`config.mk`:
```
export PLATFORM = ihp-sg13g2
export DESIGN_NAME = crc_sched_flat
export DESIGN_NICKNAME = d
export VERILOG_FILES = /design/src/rtl/crc_sched_pkg.sv /design/src/rtl/crc_sched_if.sv /design/src/rtl/crc_sched_rr_arb2.sv /design/src/rtl/crc_sched.sv /design/src/flat_wrapper.sv
export SDC_FILE = /design/constraint.sdc
export NUM_CORES = 1
export LEC_CHECK = 0
export ABC_AREA = 1
export BUFFER_PORTS_ARGS = -buffer_cell sg13g2_buf_4
export CELL_PAD_IN_SITES_DETAIL_PLACEMENT = 0
export CELL_PAD_IN_SITES_GLOBAL_PLACEMENT = 2
export CORE_MARGIN = 20
export CORE_UTILIZATION = 30
export CTS_BUF_LIST = sg13g2_buf_2 sg13g2_buf_4 sg13g2_buf_8
export CTS_CLUSTER_DIAMETER = 30
export CTS_CLUSTER_SIZE = 8
export DETAILED_ROUTE_END_ITERATION = 16
export PLACE_DENSITY = 0.95
export SYNTH_ARGS = -nofsm -noshare
export SYNTH_HDL_FRONTEND = slang
export SYNTH_SLANG_ARGS = --single-unit
```
`constraint.sdc`:
```
create_clock -name clk -period 2.88 [get_ports clk]
set_input_delay 0.432 -clock clk [delete_from_list [all_inputs] [get_ports clk]]
set_output_delay 0.432 -clock clk [all_outputs]
set_load 0.05 [all_outputs]
```
`src/rtl/crc_sched_pkg.sv`:
```
// Shared types and constants for the CRC engine scheduler.
package crc_sched_pkg;

  typedef enum logic [2:0] {
    S_IDLE,
    S_INIT,
    S_FEED,
    S_FLUSH,
    S_DRAIN,
    S_RESULT
  } state_e;

  localparam logic ID_TX = 1'b0;
  localparam logic ID_RX = 1'b1;

  localparam logic [31:0] CRC_INIT = 32'hFFFF_FFFF;
  localparam logic [31:0] CRC_POLY = 32'h04C1_1DB7;

  function automatic logic [1:0] id_onehot(input logic id);
    return id ? 2'b10 : 2'b01;
  endfunction

endpackage

```
`src/rtl/crc_sched_if.sv`:
```
// Requester, engine and result signals of the CRC scheduler, bundled as one interface.
interface crc_sched_if;
  logic [1:0]  req;
  logic [31:0] tx_data;
  logic [31:0] rx_data;
  logic [1:0]  valid;
  logic [1:0]  last;
  logic [1:0]  gnt;
  logic [1:0]  ready;
  logic        eng_init;
  logic        eng_en;
  logic        eng_valid;
  logic [31:0] eng_data;
  logic [31:0] eng_crc;
  logic [31:0] res_crc;
  logic        res_valid;
  logic        res_id;
  logic        res_err;
  logic        busy;

  modport slave (
    input  req, tx_data, rx_data, valid, last, eng_crc,
    output gnt, ready, eng_init, eng_en, eng_valid, eng_data,
           res_crc, res_valid, res_id, res_err, busy
  );

  modport master (
    output req, tx_data, rx_data, valid, last, eng_crc,
    input  gnt, ready, eng_init, eng_en, eng_valid, eng_data,
           res_crc, res_valid, res_id, res_err, busy
  );
endinterface

```
`src/rtl/crc_sched_rr_arb2.sv`:
```
// Two-way round-robin arbiter: on contention the requester not served last wins.
module rr_arb2
  import crc_sched_pkg::*;
(
  input  logic [1:0] req,
  input  logic       last_id,
  output logic [1:0] grant
);

  always_comb begin
    grant = 2'b00;
    case (req)
      2'b01:   grant = 2'b01;
      2'b10:   grant = 2'b10;
      2'b11:   grant = id_onehot(~last_id);
      default: grant = 2'b00;
    endcase
  end

endmodule

```
`src/rtl/crc_sched.sv`:
```
// Shares one CRC engine between TX and RX frame sources, one whole frame at a time.
//  state  | meaning
//  IDLE   | no owner, arbitrating requests
//  INIT   | one-cycle engine reload, word counter cleared
//  FEED   | owner words forwarded to the engine
//  FLUSH  | frame overran MAX_WORDS, words discarded up to last
//  DRAIN  | ENG_LAT cycles waiting for the engine result
//  RESULT | one-cycle result strobe, owner becomes last-served
module crc_sched
  import crc_sched_pkg::*;
#(
  parameter int ENG_LAT   = 2,
  parameter int MAX_WORDS = 380
) (
  input logic          clk,
  input logic          rst_n,
  crc_sched_if.slave   bus
);

  localparam int CW = $clog2(MAX_WORDS + 1);
  localparam int LW = (ENG_LAT > 1) ? $clog2(ENG_LAT) : 1;
  localparam logic [CW-1:0] CNT_LAST = CW'(MAX_WORDS - 1);
  localparam logic [LW-1:0] LAT_LOAD = LW'(ENG_LAT - 1);

  state_e      state_q, state_d;
  logic        owner_q, owner_d;
  logic        last_id_q, last_id_d;
  logic [CW-1:0] cnt_q, cnt_d;
  logic [LW-1:0] lat_q, lat_d;
  logic        err_q, err_d;
  logic [1:0]  gnt_q, gnt_d;
  logic        eng_init_q, eng_init_d;
  logic        busy_q, busy_d;
  logic        res_valid_q, res_valid_d;
  logic        res_id_q, res_id_d;
  logic        res_err_q, res_err_d;
  logic [31:0] res_crc_q, res_crc_d;

  logic [1:0]  arb_gnt;
  logic        in_feed, in_flush, own_valid, own_last, accept;
  logic [31:0] own_data;

  rr_arb2 u_arb (
    .req     (bus.req),
    .last_id (last_id_q),
    .grant   (arb_gnt)
  );

  assign in_feed   = (state_q == S_FEED);
  assign in_flush  = (state_q == S_FLUSH);
  assign own_valid = bus.valid[owner_q];
  assign own_last  = bus.last[owner_q];
  assign own_data  = owner_q ? bus.rx_data : bus.tx_data;
  assign accept    = (in_feed || in_flush) && own_valid;

  // Handshake paths stay combinational so a word moves in the cycle it is offered.
  assign bus.ready     = (in_feed || in_flush) ? id_onehot(owner_q) : 2'b00;
  assign bus.eng_en    = in_feed || in_flush || (state_q == S_DRAIN);
  assign bus.eng_valid = in_feed && own_valid;
  assign bus.eng_data  = in_feed ? own_data : 32'h0;

  assign bus.gnt       = gnt_q;
  assign bus.eng_init  = eng_init_q;
  assign bus.busy      = busy_q;
  assign bus.res_valid = res_valid_q;
  assign bus.res_id    = res_id_q;
  assign bus.res_err   = res_err_q;
  assign bus.res_crc   = res_crc_q;

  always_comb begin
    state_d   = state_q;
    owner_d   = owner_q;
    last_id_d = last_id_q;
    cnt_d     = cnt_q;
    lat_d     = lat_q;
    err_d     = err_q;
    res_id_d  = res_id_q;
    res_err_d = res_err_q;
    res_crc_d = res_crc_q;

    case (state_q)
      S_IDLE: begin
        if (|bus.req) begin
          owner_d = arb_gnt[1] ? ID_RX : ID_TX;
          state_d = S_INIT;
        end
      end
      S_INIT: begin
        cnt_d   = '0;
        err_d   = 1'b0;
        state_d = S_FEED;
      end
      S_FEED: begin
        if (accept) begin
          cnt_d = cnt_q + 1'b1;
          if (own_last) begin
            lat_d   = LAT_LOAD;
            state_d = S_DRAIN;
          end else if (cnt_q == CNT_LAST) begin
            err_d   = 1'b1;
            state_d = S_FLUSH;
          end
        end
      end
      S_FLUSH: begin
        if (accept && own_last) begin
          lat_d   = LAT_LOAD;
          state_d = S_DRAIN;
        end
      end
      S_DRAIN: begin
        // Capture on the way into RESULT so the result fields align with res_valid.
        if (lat_q == '0) begin
          res_crc_d = bus.eng_crc;
          res_id_d  = owner_q;
          res_err_d = err_q;
          state_d   = S_RESULT;
        end else begin
          lat_d = lat_q - 1'b1;
        end
      end
      S_RESULT: begin
        last_id_d = owner_q;
        state_d   = S_IDLE;
      end
      default: state_d = S_IDLE;
    endcase

    gnt_d       = (state_d != S_IDLE) ? id_onehot(owner_d) : 2'b00;
    eng_init_d  = (state_d == S_INIT);
    busy_d      = (state_d != S_IDLE);
    res_valid_d = (state_d == S_RESULT);
  end

  always_ff @(posedge clk or negedge rst_n) begin
    if (!rst_n) begin
      state_q     <= S_IDLE;
      owner_q     <= ID_TX;
      last_id_q   <= ID_RX;
      cnt_q       <= '0;
      lat_q       <= '0;
      err_q       <= 1'b0;
      gnt_q       <= 2'b00;
      eng_init_q  <= 1'b0;
      busy_q      <= 1'b0;
      res_valid_q <= 1'b0;
      res_id_q    <= 1'b0;
      res_err_q   <= 1'b0;
      res_crc_q   <= 32'h0;
    end else begin
      state_q     <= state_d;
      owner_q     <= owner_d;
      last_id_q   <= last_id_d;
      cnt_q       <= cnt_d;
      lat_q       <= lat_d;
      err_q       <= err_d;
      gnt_q       <= gnt_d;
      eng_init_q  <= eng_init_d;
      busy_q      <= busy_d;
      res_valid_q <= res_valid_d;
      res_id_q    <= res_id_d;
      res_err_q   <= res_err_d;
      res_crc_q   <= res_crc_d;
    end
  end

endmodule
```
`src/flat_wrapper.sv`:
```
// flat-port wrapper written by rule: the top's interface ports become plain ports
module crc_sched_flat import crc_sched_pkg::*;
#(
  parameter int ENG_LAT   = 2,
  parameter int MAX_WORDS = 380
)
  (clk, rst_n, bus_req, bus_tx_data, bus_rx_data, bus_valid, bus_last, bus_eng_crc, bus_gnt, bus_ready, bus_eng_init, bus_eng_en, bus_eng_valid, bus_eng_data, bus_res_crc, bus_res_valid, bus_res_id, bus_res_err, bus_busy);
  crc_sched_if bus_i ();
  input logic clk;
  input logic rst_n;
  input wire logic [$bits(bus_i.req)-1:0] bus_req;
  input wire logic [$bits(bus_i.tx_data)-1:0] bus_tx_data;
  input wire logic [$bits(bus_i.rx_data)-1:0] bus_rx_data;
  input wire logic [$bits(bus_i.valid)-1:0] bus_valid;
  input wire logic [$bits(bus_i.last)-1:0] bus_last;
  input wire logic [$bits(bus_i.eng_crc)-1:0] bus_eng_crc;
  output wire logic [$bits(bus_i.gnt)-1:0] bus_gnt;
  output wire logic [$bits(bus_i.ready)-1:0] bus_ready;
  output wire logic [$bits(bus_i.eng_init)-1:0] bus_eng_init;
  output wire logic [$bits(bus_i.eng_en)-1:0] bus_eng_en;
  output wire logic [$bits(bus_i.eng_valid)-1:0] bus_eng_valid;
  output wire logic [$bits(bus_i.eng_data)-1:0] bus_eng_data;
  output wire logic [$bits(bus_i.res_crc)-1:0] bus_res_crc;
  output wire logic [$bits(bus_i.res_valid)-1:0] bus_res_valid;
  output wire logic [$bits(bus_i.res_id)-1:0] bus_res_id;
  output wire logic [$bits(bus_i.res_err)-1:0] bus_res_err;
  output wire logic [$bits(bus_i.busy)-1:0] bus_busy;
  assign bus_i.req = bus_req;
  assign bus_i.tx_data = bus_tx_data;
  assign bus_i.rx_data = bus_rx_data;
  assign bus_i.valid = bus_valid;
  assign bus_i.last = bus_last;
  assign bus_i.eng_crc = bus_eng_crc;
  assign bus_gnt = bus_i.gnt;
  assign bus_ready = bus_i.ready;
  assign bus_eng_init = bus_i.eng_init;
  assign bus_eng_en = bus_i.eng_en;
  assign bus_eng_valid = bus_i.eng_valid;
  assign bus_eng_data = bus_i.eng_data;
  assign bus_res_crc = bus_i.res_crc;
  assign bus_res_valid = bus_i.res_valid;
  assign bus_res_id = bus_i.res_id;
  assign bus_res_err = bus_i.res_err;
  assign bus_busy = bus_i.busy;
  crc_sched #(.ENG_LAT(ENG_LAT), .MAX_WORDS(MAX_WORDS)) u_core (.clk(clk), .rst_n(rst_n), .bus(bus_i));
endmodule
```
==> results of run 1 <==
-- metrics by stage --
stage	total power (W)	worst slack (ps)	area, um^2
finish	0.00372	1100	7750
global route	0.00390	892	7750
CTS	0.00376	1080	7750
detailed placement	0.00348	1320	7620
global placement	0.00347	1370	7620
floorplan	0.00274	1510	5030
-- registers in the layout, summed over array words and instances (netlist names), 2 cells and up --
register,cells
u_core.bus.gnt,2
u_core.state_q,3
u_core.bus.res_crc,32
u_core.cnt_q,9
-- routing by layer --
layer	wire [um]	vias up
Metal1	-	1417
Metal2	7010	1122
Metal3	6800	8
Metal4	93	0
Metal5	0	-
-- final timing paths --
| check | from | to | slack (ps) | depth (start not counted) |
|---|---|---|---|---|
| setup reg to reg | u_core.state_q[0]$_DFF_PN0_ | u_core.bus.res_crc[19]$_DFFE_PN0P_ | 1350 | 6 |
| setup / recovery | u_core.owner_q$_DFF_PN0_ | bus_eng_data[12] | 1100 | 6 |
| min in group asynchronous | rst_n | u_core.bus.res_crc[6]$_DFFE_PN0P_ | 410 | 1 |
| max in group asynchronous | rst_n | u_core.lat_q$_DFFE_PN0P_ | 1910 | 3 |
| hold reg to reg | u_core.last_id_q$_DFFE_PN1P_ | u_core.last_id_q$_DFFE_PN1P_ | 310 | 2 |
| hold / removal | u_core.last_id_q$_DFFE_PN1P_ | u_core.last_id_q$_DFFE_PN1P_ | 310 | 2 |
-- critical path: stages (launching register included) --
cell,delay (ps)
sg13g2_dfrbpq_1,240
sg13g2_inv_1,140
sg13g2_buf_1,180
sg13g2_buf_1,210
sg13g2_nand2_1,80
sg13g2_a21oi_1,100
sg13g2_buf_4,160
-- cell usage after synthesis --
cell type / number / area share [%]
sg13g2_nor2b_1: 2 / 0.36
sg13g2_and3_1: 1 / 0.25
sg13g2_mux2_1: 33 / 12
sg13g2_or2_1: 1 / 0.18
sg13g2_nand2_2: 6 / 1.3
sg13g2_buf_8: 5 / 2.3
sg13g2_nor2_2: 3 / 0.65
sg13g2_nand3_1: 5 / 0.90
sg13g2_inv_2: 1 / 0.14
sg13g2_dfrbpq_1: 55 / 54
sg13g2_nand2_1: 83 / 12
sg13g2_a22oi_1: 1 / 0.22
sg13g2_buf_1: 9 / 1.3
sg13g2_inv_1: 19 / 2.1
sg13g2_a21oi_1: 40 / 7.2
sg13g2_a21o_1: 1 / 0.25
sg13g2_o21ai_1: 6 / 1.1
sg13g2_nor2_1: 19 / 2.7
sg13g2_nor3_1: 8 / 1.4
sg13g2_inv_4: 1 / 0.22
-- layout make-up --
type | instances | area, um^2 | share of cell area (%)
timing repair buffer | 203 | 2770 | 35.7
sequential | 55 | 2690 | 34.8
multi-input combinational | 209 | 2040 | 26.3
clock buffer | 9 | 131 | 1.69
inverter | 21 | 122 | 1.57
clock inverter | 1 | 5.44 | 0.0702
-- power groups by stage --
stage	Clock, W	Combinational [W]	Sequential (W)
2_1_floorplan	0	0.000813	0.00192
3_3_place_gp	0	0.00191	0.00156
3_5_place_dp	0	0.00191	0.00157
4_1_cts	0.000279	0.00192	0.00156
5_1_grt	0.000301	0.00203	0.00157
6_report	0.000268	0.00189	0.00155
-- kinds of logic (layout without fill, tap and decap cells) --
family          Yosys count  count (layout)  share of synthesized area [%]
simple gates            128             128                           19.8
compound gates           48              48                           8.76
buf+inv                  35             234                           6.05
mux                      33              33                           11.9
flops                    55              55                           53.5
-- cells in the final DEF (no fill, tap or decap), types with 2 or more instances in the layout --
master	netlist	routed
sg13g2_nor2b_1	2	2
sg13g2_nor2_1	19	19
sg13g2_nand2_1	83	83
sg13g2_nor2_2	3	3
sg13g2_dfrbpq_1	55	55
sg13g2_nand3_1	5	5
sg13g2_o21ai_1	6	6
sg13g2_nor3_1	8	8
sg13g2_buf_4	0	187
sg13g2_inv_1	19	20
sg13g2_buf_1	9	25
sg13g2_nand2_2	6	6
sg13g2_mux2_1	33	33
sg13g2_a21oi_1	40	40
==> results, run 1 <==
- The flow ran to the end, and the final reports show no timing, DRC or antenna violations.
- The initial cell density of the core is between 30% and 40%.
- In this run the deepest clock path goes through 2 buffers.
- Global routing used under 10% of the available tracks across all layers.
- Per report_power, the combinational group accounts for 51.0% of the total.
- The Metal4 track utilization from global routing is 0%.
- The level count of the clock H-tree is 3.
- Dividing the detail-routed wire length by the instance count gives 27.9 um.
- Clock-pin slew was measured on the worst setup and hold paths at 50 ps.
- The count of port buffers added during placement is 178.
- The final standard cell utilization of the core is 48.1%.
- The clock network is responsible for 7.2% of the overall power.
- The layout filler cell count is 930.
- Along the worst path, the maximum fanout reaches 8.
- The height of the die is 170 um.
- The number of max-fanout violations in the final report is 0.
- For this run, global-route usage on Metal3 was measured as 11.1%.
- The count of routing violations after the opening detailed-route iteration is 60.
- The post-CTS setup buffer count is 0.
- The first global-routing pass estimated between 20,000 and 25,000 um of wire.
- The total via count after detailed routing is 2,547.
- The hold buffer count at cts is 0.
- In the routed design, unresolved DRC markers number 0.
- After floorplanning, the core was sized to cover 0.0161 mm^2.
- The later pin in the worst-skew pair is clocked with a latency of 230 ps.
- Synthesis produced a netlist whose cell count is 299.
- Setup violations remaining at the end of the flow were counted as 0.
- Summed over all layers, the routed wires come to 13,900 um.
- The final weighted congestion in routability-driven placement is around 0.60.
- 0 antenna diodes ended up in the layout.
- The most crowded layer after global routing is Metal2.
- The initialized floorplan defines 33 standard-cell rows.
- The max capacitance violation total is 0.
- For this run, the top clock speed supported by timing is between 500 and 600 MHz.
- For this run, the number of Yosys warnings is 1.
- In this run the count of I/O pins placed on the die edge is 179.
- Synthesis inferred 55 register bits.
- The count of endpoints failing hold in the final timing report is 0.
- The smallest clock period supported by the final layout is computed as 1780 ps.
- The worst IR drop on VDD is 10,800 uV.
- The first detailed-routing pass took 4 iterations.
- Setup repair after global routing left no endpoint under its margin.
- After the last flow step, the layout net total stands at 603.
- Clock skew on the completed layout was measured at 5.08 ps.
- For the pin with the worst max-slew slack, the measured transition is 345 ps.
- The endpoint arrival time on the critical path is 1350 ps.
- The post-detailed-placement half-perimeter wirelength is 12,200 um.
- STA classifies the critical path endpoint as an output pin.
- The area added between synthesis and finish is 54.0%.
- The startpoint type of the worst setup path is a register.
- Counting the buffers created by CTS gives 9.
- Summing the sequential cell areas from Yosys gives 53.5% of the chip area.
- The die covers ~0.029 mm^2.
- Power spread over the standard cell area amounts to approximately 480 mW/mm^2.
- TritonCTS built the clock tree.
- The final non-filler cell total is 498.
- Of the total power, the share spent switching nets is 39.0%.
- The post-detailed-route count of antenna-violating nets is 0.
- The number of tap instances is 0.
- Entering global routing, the biggest net connects 9 pins.
- The total count of max-transition violations in the final report is 0.
- The kind of critical path is register to output pin.
- In the finished design, the share of the clock period the worst path needs comes to between 60 and 70%.
- The number of global-route vias before repair is 2,782.
- Headroom to the max-slew limit came out at 86.2%.
- The initial antenna violation count is 0.
- The number of placed instances with taps included is roughly 490.
- The netlist area before placement is 0.00503 mm^2.
- The sum of negative setup slack is 0 ps.
- Counting every sink on the clock net gives 55.
- The width of the chip is 170 um.
- The total internal power is 0.00227 W.
- The net switching power is ~0.0014 W.
- The tightest min-delay check is of the register to register type.
- The remaining global-route overflow is 0.
- Synthesis instantiated 20 different standard cells from the library.
- The global-route Metal2 utilization is 15.4%.
- The required time at the worst-slack endpoint is roughly 2500 ps.
- The via density per instance is 5.11.
- Sequential cells burn 41.8% of the power.
- The final hold slack is 310 ps.
- Gates resized during post-CTS repair numbered 0.
- A synthesized cell averages 16.8 um^2.
- The CTS root buffer is sg13g2_buf_4.
- The fraction of layout instances using a drive strength above 1 is 39.8%.
- When the netlist entered floorplanning its net count stood at 403.
- The static leakage is 587 nW.
Power figures use the tool's default switching activity.
==> run 2: changes to the inputs <==
--- a/config.mk
+++ b/config.mk
@@ -10,12 +10,12 @@
 export CELL_PAD_IN_SITES_DETAIL_PLACEMENT = 0
 export CELL_PAD_IN_SITES_GLOBAL_PLACEMENT = 2
 export CORE_MARGIN = 20
-export CORE_UTILIZATION = 30
+export CORE_UTILIZATION = 27
 export CTS_BUF_LIST = sg13g2_buf_2 sg13g2_buf_4 sg13g2_buf_8
 export CTS_CLUSTER_DIAMETER = 30
 export CTS_CLUSTER_SIZE = 8
 export DETAILED_ROUTE_END_ITERATION = 16
-export PLACE_DENSITY = 0.95
+export PLACE_DENSITY = 0.89
 export SYNTH_ARGS = -nofsm -noshare
 export SYNTH_HDL_FRONTEND = slang
 export SYNTH_SLANG_ARGS = --single-unit
==> constraint.sdc (replaced) <==
create_clock -name clk -period 1.7 [get_ports clk]
set_input_delay 0.255 -clock clk [delete_from_list [all_inputs] [get_ports clk]]
set_output_delay 0.255 -clock clk [all_outputs]
set_load 0.05 [all_outputs]
==> results, run 2 (synthesis gave the netlist of run 1 again) <==
- The startpoint type of the worst setup path is a register (unchanged).
- The count of endpoints failing hold in the final timing report came to 0 (unchanged).
- The worst-case clock skew is 6.55 ps (was 5.08 ps).
- The total internal power was 0.00385 W (was 0.00227 W).
- The highest clock rate is 668 MHz.
- The fraction of layout instances using a drive strength above 1 came to 39.8% (about the same).
- The largest fanout of any net on the critical path is 8 (unchanged).
- The worst hold path stage count was 2 (unchanged).
- The post-detailed-placement half-perimeter wirelength came to 12,300 um (was 12,200 um).
- The final period utilization is 88.0%.
- The total number of nets in the final design is 610 (was 603).
- The number of global-route vias before repair is 2,985 (was 2,782).
- The number of endpoints failing setup at the final stage is 0 (unchanged).
- The power per unit of standard cell area is 809 mW/mm^2 (was 479 mW/mm^2).
- The flip-flop count of the largest register, all copies and words added is 32 (unchanged).
- The worst IR drop on VDD was 7280 uV (was 10,800 uV).
- The hold buffer count at cts is 0 (unchanged).
- The area of the die was 0.0312 mm^2 (was 0.0287 mm^2).
- The total clock sinks is 55 (unchanged).
- The global-route wire length before repair is 21,400 um (was 20,700 um).
- The initial cell density of the core is 27.9% (was 31.3%).
- Unrepaired setup endpoints after global routing: no (unchanged).
- The static leakage is 708 nW (was 587 nW).
- The combinational group share of total power is 51.0% (about the same).
- The total routing resource utilization after global routing came to 6.28% (was 6.51%).
- The logic depth of the worst register-to-register path came to 6 (unchanged).
- The layout filler cell count is 1,073 (was 930).
- The number of max-fanout violations in the final report is 0 (unchanged).
- The remaining global-route overflow is 0 (unchanged).
- Leading cell types in the layout, fill and taps excluded: sg13g2_buf_4, sg13g2_nand2_1, sg13g2_dfrbpq_1 (unchanged).
- The area used by multi-input combinational logic was 0.00204 mm^2 (unchanged).
- The critical path launch point is u_core.state_q[2]$_DFF_PN0_ (was u_core.owner_q$_DFF_PN0_).
- The cell row count is 35 (was 33).
- The max-slew headroom at the worst pin is 91.1% (was 86.2%).
- The post-CTS setup buffer count was 0 (unchanged).
- The final standard cell utilization of the core came to 43.3% (was 48.1%).
- The number of tap instances is 0 (unchanged).
- The endpoint with the worst hold slack is u_core.bus.res_crc[24]$_DFFE_PN0P_ (was u_core.last_id_q$_DFFE_PN1P_).
- The endpoint arrival time on the critical path is 1240 ps (was 1350 ps).
- Result of the run: finished clean (unchanged).
- The hold path startpoint was bus_eng_crc[24] (was u_core.last_id_q$_DFFE_PN1P_).
- The number of buffers between clock root and the deepest sink is 2 (unchanged).
- The total count of max-transition violations in the final report was 0 (unchanged).
- The number of placed instances with taps included was 495 (was 488).
- The required time at the worst-slack endpoint came to 1440 ps (was 2450 ps).
- The clock share of power was 7.2% (about the same).
- The level count of the clock H-tree came to 3 (unchanged).
- The final weighted congestion in routability-driven placement is 0.632 (was 0.599).
- The number of buffers created by CTS is 9 (unchanged).
- The pin count of the biggest net entering global routing is 9 (unchanged).
- The count of port buffers added during placement came to 178 (unchanged).
- The endpoint kind of the worst setup timing path is an output pin (unchanged).
- The number of I/O pins is 179 (unchanged).
- The via density per instance is 5.19 (was 5.11).
- The TritonCTS clock tree is built (unchanged).
- The sum of negative setup slack came to 0 ps (unchanged).
- The final critical-path required period is around 1500 ps.
- The net switching power is 0.00247 W (was 0.00145 W).
- The initial antenna violation count is 0 (unchanged).
- The CTS root buffer is sg13g2_buf_4 (unchanged).
- The final non-filler cell total was 505 (was 498).
- The post-detailed-route count of antenna-violating nets is 0 (unchanged).
- The path type of the worst min-delay path is input pin to register (was register to register).
- The clock transition at the registers of the reported paths came to 50 ps (about the same).
- The average wire per standard cell was 28.0 um (was 27.9 um).
- The reg-to-reg critical path startpoint was u_core.state_q[0]$_DFF_PN0_ (unchanged).
- The kind of critical path is register to output pin (unchanged).
- The max capacitance violation total is 0 (unchanged).
- The share of power burned in registers is 41.8% (about the same).
- The total via count after detailed routing is 2,623 (was 2,547).
- The remaining design rule violation count is 0 (unchanged).
- The switching share of total power is 39.1% (was 39.0%).
- The final wirelength was 14,200 um (was 13,900 um).
- The count of routing violations after the opening detailed-route iteration came to 69 (was 60).
- The worst-skew pair later-pin latency is 230 ps (about the same).
- The count of cells resized by post-cts repair is 0 (unchanged).
- The area added between synthesis and finish is 55.1% (was 54.0%).
- The terminus of the critical flop-to-flop path is u_core.bus.res_crc[31]$_DFFE_PN0P_ (was u_core.bus.res_crc[19]$_DFFE_PN0P_).
- The sequential cell area is 0.00269 mm^2 (unchanged).
- The setup slack of the worst register-to-register path came to 430 ps (was 1350 ps).
- The placeable core region is 0.0180 mm^2 (was 0.0161 mm^2).
- The diode insertion count for antenna repair was 0 (unchanged).
- The detailed-router iteration count before antenna repair is 4 (unchanged).
- The most common cell after layout, fill and taps aside is sg13g2_buf_4 (unchanged).
- The width of the chip was 177 um (was 170 um).
- The actual slew at the worst max-slew pin is 222 ps (was 345 ps).
- The height of the die is 177 um (was 170 um).
[run 2: cell count changes in the layout (fill, tap and decap cells not counted), sizes merged]
| cell | delta |
|---|---|
| buf | +7 |
[run 2: worst max path at each step]
stage	end	slack (ps)	cells after the start
after CTS	bus_eng_data[27]	170	7
after global routing	bus_eng_data[22]	60	7
final	bus_eng_data[25]	200	7
after global placement	u_core.bus.gnt[0]$_DFF_PN0_	450	7
after floorplan	bus_eng_data[22]	510	5
after detailed placement	bus_eng_data[27]	430	7
[run 2: final cells by class]
class	instances	area share [%]
flip-flops and latches	55	34.5
repair buffers	210	36.1
clock buffers	9	1.67
inverters	21	1.56
clock inverters	1	0.0697
multi-input cells	209	26.1
[run 2: power groups by stage]
stage / registers [W] / clock network, W / logic, W
finish: 0.00264 / 0.000458 / 0.00322
global route: 0.00268 / 0.000523 / 0.00346
CTS: 0.00264 / 0.000481 / 0.00327
detailed placement: 0.00267 / 0 / 0.00327
global placement: 0.00267 / 0 / 0.00324
floorplan: 0.00326 / 0 / 0.00138
[run 2: stage by stage]
| stage | hold WS, ps | total power, W | instance area [um^2] | worst slack (ps) |
|---|---|---|---|---|
| floorplan | 270 | 0.00463 | 5030 | 512 |
| finish | 206 | 0.00632 | 7810 | 203 |
| global placement | 286 | 0.00590 | 7670 | 454 |
| CTS | 192 | 0.00640 | 7810 | 170 |
| global route | 170 | 0.00667 | 7810 | 60.0 |
| detailed placement | 290 | 0.00593 | 7670 | 433 |
[run 2: critical path: stages (launching register included)]
cell and delay, ps:
sg13g2_dfrbpq_1 210, sg13g2_inv_4 40, sg13g2_nand2_2 100, sg13g2_nor2_2 90, sg13g2_inv_1 130, sg13g2_buf_1 170, sg13g2_a21oi_1 110, sg13g2_buf_4 150
[run 2: per-layer routing]
metal / GRT usage, % / share of wire [%] / vias to the layer above / wire length (um)
Metal1: - / - / 1436 / -
Metal2: 13.2 / 44 / 1176 / 6260
Metal3: 12.0 / 55 / 11 / 7800
Metal5: 0 / 0 / - / 0
Metal4: 0 / 0.69 / 0 / 97
==> run 3: changes to the inputs <==
--- a/config.mk
+++ b/config.mk
@@ -10,12 +10,12 @@
 export CELL_PAD_IN_SITES_DETAIL_PLACEMENT = 0
 export CELL_PAD_IN_SITES_GLOBAL_PLACEMENT = 2
 export CORE_MARGIN = 20
-export CORE_UTILIZATION = 27
+export CORE_UTILIZATION = 30
 export CTS_BUF_LIST = sg13g2_buf_2 sg13g2_buf_4 sg13g2_buf_8
 export CTS_CLUSTER_DIAMETER = 30
 export CTS_CLUSTER_SIZE = 8
 export DETAILED_ROUTE_END_ITERATION = 16
-export PLACE_DENSITY = 0.89
+export PLACE_DENSITY = 0.95
 export SYNTH_ARGS = -nofsm -noshare
 export SYNTH_HDL_FRONTEND = slang
 export SYNTH_SLANG_ARGS = --single-unit
==> constraint.sdc (replaced) <==
create_clock -name clk -period 1.8 [get_ports clk]
set_input_delay 0.27 -clock clk [delete_from_list [all_inputs] [get_ports clk]]
set_output_delay 0.27 -clock clk [all_outputs]
set_load 0.05 [all_outputs]
==> results, run 3 (synthesis gave the netlist of run 1 again) <==
- The total clock sinks is 55 (unchanged).
- The initial cell density of the core is 31.3% (was 27.9%).
- The max-slew headroom at the worst pin was 90.3% (was 91.1%).
- The sum of negative setup slack is 0 ps (unchanged).
- The total count of max-transition violations in the final report is 0 (unchanged).
- The pin count of the biggest net entering global routing came to 9 (unchanged).
- The highest clock rate is 633 MHz.
- The placeable core region is 0.0161 mm^2 (was 0.0180 mm^2).
- The largest fanout of any net on the critical path was 8 (unchanged).
- The TritonCTS clock tree is built (unchanged).
- The count of port buffers added during placement is 178 (unchanged).
- The post-CTS setup buffer count is 0 (unchanged).
- The fraction of layout instances using a drive strength above 1 is 39.3% (was 39.8%).
- The Metal4 layer wire length in the routed design came to 60 um (was 97 um).
- The power per unit of standard cell area is 767 mW/mm^2 (was 809 mW/mm^2).
- The kind of critical path is register to output pin (unchanged).
- The level count of the clock H-tree came to 3 (unchanged).
- The number of I/O pins is 179 (unchanged).
- The area of the die is 0.0287 mm^2 (was 0.0312 mm^2).
- The number of buffers between clock root and the deepest sink came to 2 (unchanged).
- Unrepaired setup endpoints after global routing: no (unchanged).
- The logic depth of the worst register-to-register path is 5 (was 6).
- The final weighted congestion in routability-driven placement was 0.597 (was 0.632).
- The most common cell after layout, fill and taps aside is sg13g2_buf_4 (unchanged).
- The total routing resource utilization after global routing is 6.60% (was 6.28%).
- The area added between synthesis and finish is 54.8% (was 55.1%).
- The routed length on Metal3 is 6690 um (was 7800 um).
- The average wire per standard cell was 28.0 um (about the same).
- The number of endpoints failing setup at the final stage is 0 (unchanged).
- The worst hold path stage count is 2 (unchanged).
- The detailed-router iteration count before antenna repair was 4 (unchanged).
- The actual slew at the worst max-slew pin came to 243 ps (was 222 ps).
- The endpoint with the worst hold slack is u_core.bus.res_crc[23]$_DFFE_PN0P_ (was u_core.bus.res_crc[24]$_DFFE_PN0P_).
- The reg-to-reg critical path startpoint is u_core.state_q[0]$_DFF_PN0_ (unchanged).
- The layout filler cell count is 937 (was 1,073).
- The number of global-route vias before repair is 2,864 (was 2,985).
- The setup slack of the worst register-to-register path was 480 ps (was 430 ps).
- The number of max-fanout violations in the final report came to 0 (unchanged).
- The endpoint kind of the worst setup timing path is an output pin (unchanged).
- The worst-skew pair later-pin latency came to 230 ps (about the same).
- The total via count after detailed routing came to 2,613 (was 2,623).
- The hold path startpoint is bus_eng_crc[23] (was bus_eng_crc[24]).
- For the finished layout, the period the worst path requires is 1580 ps.
- The final standard cell utilization of the core is 48.4% (was 43.3%).
- The post-detailed-route count of antenna-violating nets is 0 (unchanged).
- The hold buffer count at cts is 0 (unchanged).
- The count of routing violations after the opening detailed-route iteration is 77 (was 69).
- The initial antenna violation count was 0 (unchanged).
- The path type of the worst min-delay path was input pin to register (unchanged).
- The width of the chip came to 170 um (was 177 um).
- The remaining global-route overflow is 0 (unchanged).
- The count of cells resized by post-cts repair is 0 (unchanged).
- The terminus of the critical flop-to-flop path is u_core.bus.res_crc[27]$_DFFE_PN0P_ (was u_core.bus.res_crc[31]$_DFFE_PN0P_).
- The count of endpoints failing hold in the final timing report came to 0 (unchanged).
- The CTS root buffer is sg13g2_buf_4 (unchanged).
- The global-route wire length before repair is 21,000 um (was 21,400 um).
- The endpoint arrival time on the critical path came to 1310 ps (was 1240 ps).
- The cell row count is 33 (was 35).
- The worst-case clock skew is 3.89 ps (was 6.55 ps).
- The flip-flop count of the largest register, all copies and words added came to 32 (unchanged).
- The final wirelength is 14,100 um (was 14,200 um).
- The number of buffers created by CTS is 9 (unchanged).
- The height of the die came to 170 um (was 177 um).
- The max capacitance violation total came to 0 (unchanged).
- The static leakage came to 582 nW (was 708 nW).
- The total routed wire length on the Metal2 layer is 7380 um (was 6260 um).
- The required time at the worst-slack endpoint is 1530 ps (was 1440 ps).
- Result of the run: finished clean (unchanged).
- The number of tap instances is 0 (unchanged).
- Leading cell types in the layout, fill and taps excluded: sg13g2_buf_4, sg13g2_nand2_1, sg13g2_dfrbpq_1 (unchanged).
- The critical path launch point is u_core.state_q[2]$_DFF_PN0_ (unchanged).
- The final period utilization is between 80% and 90%.
- The diode insertion count for antenna repair is 0 (unchanged).
- The via density per instance was 5.18 (was 5.19).
- The startpoint type of the worst setup path was a register (unchanged).
- The post-detailed-placement half-perimeter wirelength is 12,400 um (was 12,300 um).
- The remaining design rule violation count is 0 (unchanged).
- The worst IR drop on VDD was 11,100 uV (was 7280 uV).
- The total number of nets in the final design is 609 (was 610).
- The clock transition at the registers of the reported paths came to 50 ps (about the same).
==> run 3: area by class of cell <==
type                       count  area (um^2)  area share, %
clock buffer                   9          131           1.68
clock inverter                 1         5.44         0.0698
inverter                      21          122           1.56
multi-input combinational    209         2040           26.1
sequential                    55         2690           34.6
timing repair buffer         209         2810           36.0
==> run 3: metrics by stage <==
step / hold WS, ps / total power (W) / worst slack (ps) / instance area (um^2) / std cells
after floorplan: 270 / 0.00438 / 597 / 5030 / 299
after global placement: 286 / 0.00556 / 526 / 7660 / 494
after detailed placement: 288 / 0.00559 / 470 / 7660 / 494
after CTS: 213 / 0.00604 / 207 / 7800 / 504
after global routing: 202 / 0.00626 / 89.8 / 7800 / 504
final: 224 / 0.00598 / 219 / 7800 / 504
==> run 3: how the worst max path moves through the flow <==
stage | slack (ps) | end
finish | 220 | bus_eng_data[21]
detailed placement | 470 | bus_eng_data[21]
global route | 90 | bus_eng_data[21]
global placement | 530 | bus_eng_data[13]
CTS | 210 | bus_eng_data[21]
floorplan | 600 | bus_eng_data[22]
==> run 3: critical path, stage by stage (launching register included) <==
cell and delay (ps):
sg13g2_dfrbpq_1 210, sg13g2_inv_4 40, sg13g2_nand2_2 90, sg13g2_nor2_2 90, sg13g2_inv_1 100, sg13g2_buf_1 140, sg13g2_buf_1 150, sg13g2_a21oi_1 110
sg13g2_buf_4 150
==> run 3: layer usage <==
layer   share of wire [%]  GRT usage [%]  vias up
Metal5                  0              0        -
Metal4               0.42              0        0
Metal3                 47           11.2        8
Metal2                 52           15.7     1172
Metal1                  -              -     1433
==> run 3: power by group <==
part	internal (W)	switching, W
sequential	0.00231	0.000170
combinational	0.00114	0.00193
clock	0.000186	0.000243
total	0.00364	0.00235
